$ cat config.mk
export PLATFORM = ihp-sg13g2
export DESIGN_NAME = data_cache_responder
export DESIGN_NICKNAME = d
export VERILOG_FILES = /design/src/rtl/data_cache_responder.sv
export SDC_FILE = /design/constraint.sdc
export NUM_CORES = 1
export LEC_CHECK = 0
export BUFFER_PORTS_ARGS = -buffer_cell sg13g2_buf_1
export CAP_MARGIN = 25
export CORE_MARGIN = 20
export CORE_UTILIZATION = 25
export CTS_CLUSTER_DIAMETER = 100
export DETAILED_ROUTE_END_ITERATION = 6
export PLACE_DENSITY_LB_ADDON = 0.12
export SLEW_MARGIN = 20
export SYNTH_ARGS = -nofsm -noshare
export SYNTH_HDL_FRONTEND = slang
export SYNTH_SLANG_ARGS = --single-unit
$ cat constraint.sdc
create_clock -name CLK -period 4.03 [get_ports CLK]
set_input_delay 0.6045 -clock CLK [delete_from_list [all_inputs] [get_ports CLK]]
set_output_delay 0.6045 -clock CLK [all_outputs]
set_load 0.05 [all_outputs]
$ cat src/rtl/data_cache_responder.sv
// Direct-mapped, write-back, write-allocate L1 data cache. It answers the CPU MEM-stage
// data port and moves whole 128-bit blocks to and from data memory.
//
// state         | meaning
// ST_IDLE       | serving hits; a miss leaves for write-back or fetch
// ST_WRITE_BACK | dirty victim line being written to memory
// ST_FETCH      | requested block being read from memory into the line
module data_cache_responder #(
    parameter int INDEX_W = 3,
    parameter int TAG_W   = 32 - INDEX_W - 4
) (
    input  logic         CLK,
    input  logic         RESET,
    input  logic         memRead,
    input  logic         memWrite,
    input  logic [31:0]  address,
    input  logic [31:0]  writedata,
    output logic [31:0]  readdata,
    output logic         busywait,
    output logic         hit,
    output logic         mem_read,
    output logic         mem_write,
    output logic [27:0]  mem_address,
    output logic [127:0] mem_writedata,
    input  logic [127:0] mem_readdata,
    input  logic         mem_busywait
);
    localparam int NUM_SETS = 2 ** INDEX_W;

    localparam logic [1:0] ST_IDLE       = 2'd0;
    localparam logic [1:0] ST_WRITE_BACK = 2'd1;
    localparam logic [1:0] ST_FETCH      = 2'd2;

    logic [1:0]          state;
    logic [1:0]          state_nxt;
    logic [127:0]        data_arr [NUM_SETS];
    logic [TAG_W-1:0]    tag_arr  [NUM_SETS];
    logic [NUM_SETS-1:0] valid;
    logic [NUM_SETS-1:0] dirty;

    logic [INDEX_W-1:0]  index;
    logic [TAG_W-1:0]    tag;
    logic [6:0]          word_lsb;
    logic [127:0]        line;
    logic                req;
    logic                idle_hit;
    logic                write_hit;
    logic                fetch_done;
    logic                unused_addr_bits;

    assign index            = address[INDEX_W+3:4];
    assign tag              = address[31:INDEX_W+4];
    assign word_lsb         = {address[3:2], 5'b0};
    assign unused_addr_bits = ^address[1:0];
    assign line             = data_arr[index];
    assign req              = memRead | memWrite;

    assign hit        = valid[index] && (tag_arr[index] == tag);
    assign idle_hit   = (state == ST_IDLE) && hit;
    assign busywait   = req && !idle_hit;
    // Simultaneous read and write requests are handled as a store.
    assign write_hit  = idle_hit && memWrite;
    assign fetch_done = (state == ST_FETCH) && !mem_busywait;

    assign readdata  = idle_hit ? line[word_lsb +: 32] : 32'd0;
    assign mem_read  = (state == ST_FETCH);
    assign mem_write = (state == ST_WRITE_BACK);

    always_comb begin
        mem_address   = 28'd0;
        mem_writedata = 128'd0;
        case (state)
            ST_WRITE_BACK: begin
                mem_address   = {tag_arr[index], index};
                mem_writedata = line;
            end
            ST_FETCH: mem_address = address[31:4];
            default: ;
        endcase
    end

    always_comb begin
        state_nxt = state;
        case (state)
            ST_IDLE: begin
                if (req && !hit)
                    state_nxt = (valid[index] && dirty[index]) ? ST_WRITE_BACK : ST_FETCH;
            end
            ST_WRITE_BACK: if (!mem_busywait) state_nxt = ST_FETCH;
            ST_FETCH:      if (!mem_busywait) state_nxt = ST_IDLE;
            default:       state_nxt = ST_IDLE;
        endcase
    end

    always_ff @(posedge CLK) begin
        if (RESET) begin
            state <= ST_IDLE;
            valid <= '0;
            dirty <= '0;
        end else begin
            state <= state_nxt;
            if (fetch_done) begin
                valid[index] <= 1'b1;
                dirty[index] <= 1'b0;
            end else if (write_hit) begin
                dirty[index] <= 1'b1;
            end
        end
    end

    // Arrays are not cleared; a reset during a fetch must not install a partial line.
    always_ff @(posedge CLK) begin
        if (!RESET) begin
            if (fetch_done) begin
                data_arr[index] <= mem_readdata;
                tag_arr[index]  <= tag;
            end else if (write_hit) begin
                data_arr[index][word_lsb +: 32] <= writedata;
            end
        end
    end
endmodule

==> run metrics, run 1 <==
largest net degree at the start of global routing 17; top_reg_cell synth dfrbpq_1; Max Fanout on Critical Path 7; vias per cell 6.76; max_cap viols 0; GPL Wtd Cong 0.498; Hold Vio Cnt, Final 0; clk slew on worst S/H paths 0.03 ns; synthesized cell area 125000 um^2; Avg Inst Size Synth 16.6 um^2; max-fanout violation count 2; Rows 186; violated checks fanout limit; top post-synthesis cells by count nor2_1 (2394), dfrbpq_1 (1242), a221oi_1 (797); IO Port Bufs 386; Worst Hold Path EP state[0]; Setup crit start address[6]; CP bufs+invs 8; Critical R2R Capture data_arr[5][121]; Final Slew Violations 0; sequential share of the synthesized area 48.8%; critical path's slowest cell and2_1; CTS sink count 1242; CTS max path bufs 4; DRT antenna net count 0; Die ar. 557000 um^2; nets@finish 9831; vias in the first global route 65900; sw frac 20.3%; n_taps 0; drt total wl 506000 um; clock power share 31.7%; clock root buffer buf_16; arrival time worst endpoint 3.21 ns; share of the synthesized area in the top cell type 48.8%; Crit path required time 3.43 ns; power per cell area 251 nW/um^2; Synth Instances 7490; maximum VDD drop 6230 uV; final setup fails 0; DP HPWL 399000 um; initial antenna violation count 39; skew final 0.0165 ns; proportion of layout cells with a drive suffix above 1 8.82%; Netlist cell types 37; Logic pwr share 11.1%; crit path launch type primary input; Tcrit/Tclk final 94.6%; Synth area leaders dfrbpq_1 (49%), nor2_1 (14%), a221oi_1 (9.3%); Worst Setup End Kind output pin; most used cell, CP buf_1; Die Ht 746 um; Ports 389; grt ovf 0; die width 746 um; number of synthesized register bits 1242; FF-to-FF setup slack 0.92 ns; worst hold slack 0.277 ns; Psw 0.00767 W; yosys warns 1; Slew headroom 70.8%; Core Area 496000 um^2; Routed wire per std cell 52.4 um; Hold Path Stages 1; Worst Tran Pin Value 0.732 ns; time the worst path needs with I/O delays and setup 3.81 ns; layout overhead on the synthesized area 21.2%; total power 0.0378 W; status finished with violations; Num CTS Buffers 208; P_leak 22400 nW; Hold Path Origin state[1]; worst skew pair latency 0.46 ns; DRC viols 0; via count 65300; final std cells w/o fill 9656; pre-CTS setup slack -0.0203 ns; slowest stage delay, CP 0.32 ns; first-pass GRT wire length 674000 um; TritonCTS clock tree done; Hold WC Path Type reg2reg; final setup margin 0.218 ns; post-synth top area cell dfrbpq_1; TritonRoute pass-1 iters 5; Initial Util 25.1%; crit-path cells buf_1 > buf_8 > buf_1 > and2_1 > buf_1 > buf_2 > and2_1 > buf_1 > buf_1 > a221oi_1 > mux4_1 > nor2_1 > buf_8; placed cells 9421; htree depth 5; P_int 0.0301 W; Max Clock Freq 262 MHz; top-count cell post-synth nor2_1; Worst Setup Path Type in2out; worst-case reg-to-reg path depth 8; register share of total power 57.2%; Crit path max-delay family buffers and inverters; Total Routing Usage GR 11.3%; Reg-to-Reg Start state[1]; DRT iter0 DRCs 4662
==> repair_timing <==
item / 4_1_cts / 5_1_grt
setup endpoints to repair: 0 / 20
gates resized for setup: 0 / 4
hold buffers: 0 / 0
setup buffers: 0 / 3
==> worst register-to-register path, stage by stage, from the launching register on <==
cell and delay [ns]:
dfrbpq_1 0.19, inv_1 0.09, nor3_1 0.49, nand2b_1 0.58
nor2_1 0.73, buf_1 0.39, buf_1 0.26, nor2_1 0.08
a221oi_1 0.15
==> metal layers <==
metal | routed length [um] | vias up | global-route usage, %
Metal3 | 245000 | 2190 | 20.0
Metal1 | - | 30900 | -
Metal4 | 19600 | 78 | 0.358
Metal2 | 241000 | 32200 | 25.4
Metal5 | 769 | - | 0.0252
==> registers in the layout, summed over array words and instances, names as in the netlist <==
signal	cells
data_arr	1024
tag_arr	200
dirty	8
valid	8
state	2
==> area by class of cell <==
class,instances,area (um^2)
tie,1242,9010
clock inverter,10,67.1
sequential,1242,60800
inverter,45,252
clock buffer,212,9590
timing repair buffer,1657,17400
fill,33000,345000
multi-input combinational,5238,53800
antenna,10,54.4
==> through the flow <==
stage / cell area [um^2] / setup TNS, ns / util, %
after global placement: 141000 / 0 / 28.5
after floorplan: 134000 / 0 / -
after CTS: 151000 / 0 / 30.4
final: 151000 / 0 / 30.4
after detailed placement: 141000 / -0.0445 / 28.5
after global routing: 151000 / -0.00164 / 30.4
==> power by group through the flow <==
stage | clock [W] | sequential, W | combinational, W
floorplan | 0 | 0.0213 | 0.00296
global placement | 0 | 0.0217 | 0.00410
detailed placement | 0 | 0.0217 | 0.00414
CTS | 0.0120 | 0.0216 | 0.00416
global route | 0.0125 | 0.0218 | 0.00464
finish | 0.0120 | 0.0216 | 0.00420
==> worst max path at each step <==
stage	endpoint	slack, ns	depth (start not counted)
3_5_place_dp	data_arr[1][63]	-0.02	17
2_1_floorplan	readdata[10]	0.81	15
3_3_place_gp	readdata[22]	0.06	15
6_report	readdata[16]	0.22	13
5_1_grt	readdata[24]	-0.002	16
4_1_cts	readdata[24]	0.05	16
==> cells in the final DEF (no fill, tap or decap), types with 2 or more instances in the layout <==
cell type	count
inv_4	2
or3_1	7
a21oi_1	320
inv_1	48
nand2_2	20
nor3_2	5
xnor2_1	9
nor3_1	9
or2_1	60
o21ai_1	166
nor2_2	4
and4_1	97
nand3b_1	11
antennanp	10
nor2_1	2394
nand2_1	104
buf_1	1056
buf_4	119
inv_2	5
nand2b_1	124
or4_1	3
xor2_1	9
buf_8	249
and2_1	34
buf_2	233
a22oi_1	474
a221oi_1	797
mux2_1	294
tiehi	1242
and3_1	8
nand3_1	25
mux4_1	48
a21o_1	187
nand4_1	7
dfrbpq_1	1242
nor2b_1	20
buf_16	212
==> logic make-up after synthesis <==
logic type / Yosys count / synth area share, %
buffers and inverters: 1009 / 8.04
multiplexers: 342 / 5.75
other: 1 / 0.00582
XOR/XNOR: 18 / 0.210
AND/OR/NAND/NOR: 2934 / 18.3
flip-flops: 1242 / 48.8
AO/OA/AOI/OAI: 1944 / 18.9
Note: power is estimated with default switching activity, not from simulation.
==> run 2: changes to the inputs <==
- ABC_CLOCK_PERIOD_IN_PS: default -> 4030
- CORE_ASPECT_RATIO: default -> 1.5
- CTS_BUF_LIST: default -> sg13g2_buf_8
==> run 2 against run 1 <==
Effect of this change:
- the flow now finishes without violations
- die area rose by 0.21%
- clock-buffer cell count shrank 10
- combinational power barely moved
- via count up 1.8%
- non-clock buffer count is 55 higher
- global-route usage increased by 0.34 points
- sequential share of layout area rose by 0.61 points
- final cell count up 0.34%
- register-to-register slack gained 0.23 ns
- maximum frequency up 0.64%
- core utilization fell by 0.47 points
- critical path type unchanged
- largest cell class unchanged
==> run metrics, run 2 (synthesis gave the netlist of run 1 again) <==
nets@finish 9876 (was 9831); FF-to-FF setup slack 1.15 ns (was 0.92 ns); worst hold slack 0.282 ns (was 0.277 ns); Reg-to-Reg Start tag_arr[1][24] (was state[1]); TritonCTS clock tree done (unchanged); Hold Path Origin state[1] (unchanged); clk slew on worst S/H paths 0.04 ns (was 0.03 ns); crit-path cells buf_1 > buf_4 > nand2b_1 > nor2_1 > buf_2 > buf_1 > buf_1 > buf_1 > a22oi_1 > and4_1 > mux4_1 > nor2_1 > buf_8 (was buf_1 > buf_8 > buf_1 > and2_1 > buf_1 > buf_2 > and2_1 > buf_1 > buf_1 > a221oi_1 > mux4_1 > nor2_1 > buf_8); die width 616 um (was 746 um); Logic pwr share 12.7% (was 11.1%); max reg flops 1024 (unchanged); critical path's slowest cell nor2_1 (was and2_1); FILL cells 33300 (was 33000); register share of total power 65.0% (was 57.2%); TritonRoute pass-1 iters 5 (unchanged); Die ar. 558000 um^2 (was 557000 um^2); Fin Setup TNS 0 ns (unchanged); Ports 389 (unchanged); Routed wire per std cell 53.9 um (was 52.4 um); CTS max path bufs 4 (unchanged); htree depth 5 (unchanged); drt total wl 522000 um (was 506000 um); routed length on Metal3 230000 um (was 245000 um); crit path launch type primary input (unchanged); slowest stage delay, CP 0.33 ns (was 0.32 ns); Initial Util 25.1% (about the same); Tcrit/Tclk final 94.0% (was 94.6%); grt ovf 0 (unchanged); Max Fanout on Critical Path 8 (was 7); multi-input logic area 53800 um^2 (about the same); Worst Setup Path Type in2out (unchanged); final setup fails 0 (unchanged); sw frac 21.3% (was 20.3%); Slew headroom 64.4% (was 70.8%); time the worst path needs with I/O delays and setup 3.79 ns (was 3.81 ns); Setup crit start address[6] (unchanged); Worst Setup End Kind output pin (unchanged); CP bufs+invs 7 (was 8); max_cap viols 0 (unchanged); top flop regs data_arr x1024, tag_arr x200 (unchanged); P_leak 22400 nW (about the same); arrival time worst endpoint 3.18 ns (was 3.21 ns); CTS Hold Bufs 0 (unchanged); CTS sink count 1242 (unchanged); Hold WC Path Type reg2reg (unchanged); RSZ-0062 raised after global routing no; largest net degree at the start of global routing 9 (was 17); DRC viols 0 (unchanged); Die Ht 905 um (was 746 um); maximum VDD drop 5770 uV (was 6230 uV); n_taps 0 (unchanged); pre-CTS setup slack -0.0911 ns (was -0.0203 ns); most common cell after layout, fill and taps aside nor2_1 (unchanged); Metal4 wire len 23400 um (was 19600 um); power per cell area 224 nW/um^2 (was 251 nW/um^2); clock power share 22.3% (was 31.7%); clock root buffer buf_8 (was buf_16); layout overhead on the synthesized area 19.4% (was 21.2%); Biggest register data_arr (unchanged); total power 0.0332 W (was 0.0378 W); initial antenna violation count 45 (was 39); Core Area 496000 um^2 (about the same); Psw 0.00708 W (was 0.00767 W); status complete, no violations (was finished with violations); DRT iter0 DRCs 5010 (was 4662); first-pass GRT wire length 692000 um (was 674000 um); skew final 0.0255 ns (was 0.0165 ns); Max Clock Freq 264 MHz (was 262 MHz); Worst Tran Pin Value 0.893 ns (was 0.732 ns); final setup margin 0.242 ns (was 0.218 ns); Hold Vio Cnt, Final 0 (unchanged); Crit path required time 3.43 ns (about the same); Seq. cell area 60800 um^2 (unchanged); DP HPWL 414000 um (was 399000 um); Num CTS Buffers 198 (was 208); vias in the first global route 65900 (about the same); Final Slew Violations 0 (unchanged); GPL Wtd Cong 0.511 (was 0.498); DRT Metal2 WL 268000 um (was 241000 um); most frequent cells in the layout nor2_1 (2394), dfrbpq_1 (1242), tiehi (1242) (unchanged); Total Routing Usage GR 11.7% (was 11.3%); max-fanout violation count 0 (was 2); Rows 228 (was 186); via count 66500 (was 65300); IO Port Bufs 386 (unchanged); most used cell, CP buf_1 (unchanged); vias per cell 6.86 (was 6.76); Crit path max-delay family buffers and inverters (unchanged); worst skew pair latency 0.49 ns (was 0.46 ns); proportion of layout cells with a drive suffix above 1 9.65% (was 8.82%); DRT antenna net count 0 (unchanged); P_int 0.0261 W (was 0.0301 W)
-- run 2: changes by cell type in the layout (fill, tap and decap cells not counted), sizes merged --
| cell | previous run | this run |
|---|---|---|
| inv | 55 | 50 |
| antennanp | 10 | 3 |
| buf | 1869 | 1914 |
-- run 2: final timing paths --
check / depth (start not counted) / endpoint
setup / recovery: 13 / readdata[27]
hold / removal: 1 / state[0]
setup reg to reg: 14 / data_arr[2][8]
hold reg to reg: 1 / state[0]
-- run 2: worst reg2reg max path: stages, from the launching register on --
cell,delay [ns]
dfrbpq_1,0.19
nand2b_1,0.07
o21ai_1,0.06
a221oi_1,0.35
xnor2_1,0.24
and3_1,0.18
nand4_1,0.20
buf_1,0.28
nor3_2,0.16
buf_1,0.21
buf_2,0.24
buf_2,0.14
buf_1,0.24
a21o_1,0.18
a21oi_1,0.03
-- run 2: power by group through the flow --
stage                     combinational [W]  sequential (W)  clock [W]
after floorplan                     0.00296          0.0213          0
after global placement              0.00413          0.0217          0
after detailed placement            0.00418          0.0217          0
after CTS                           0.00421          0.0216    0.00738
after global routing                0.00468          0.0218    0.00786
final                               0.00423          0.0216    0.00742
-- run 2: area by class of cell --
cell class,count,share of cell area (%)
clock inverters,5,0.0244
diodes,3,0.0110
inverters,45,0.170
repair buffers,1712,13.5
flip-flops and latches,1242,40.9
tie cells,1242,6.06
multi-input cells,5238,36.1
clock buffers,202,3.20
-- run 2: metrics by stage --
step	area [um^2]	instances	util [%]
2_1_floorplan	134000	8731	-
3_5_place_dp	144000	9477	29.0
6_report	149000	9689	30.0
5_1_grt	149000	9689	30.0
3_3_place_gp	144000	9475	29.0
4_1_cts	149000	9684	30.0
-- run 2: what timing repair did --
| action | CTS | global route |
|---|---|---|
| endpoints found under the setup margin | 8 | 20 |
| setup buffers | 0 | 2 |
| pin swaps | 0 | 3 |
| gates resized for setup | 1 | 0 |
-- run 2: layer usage --
layer	share of wire, %	track usage (%)
Metal2	51	28.3
Metal5	0.17	0.0367
Metal4	4.5	0.582
Metal3	44	18.7
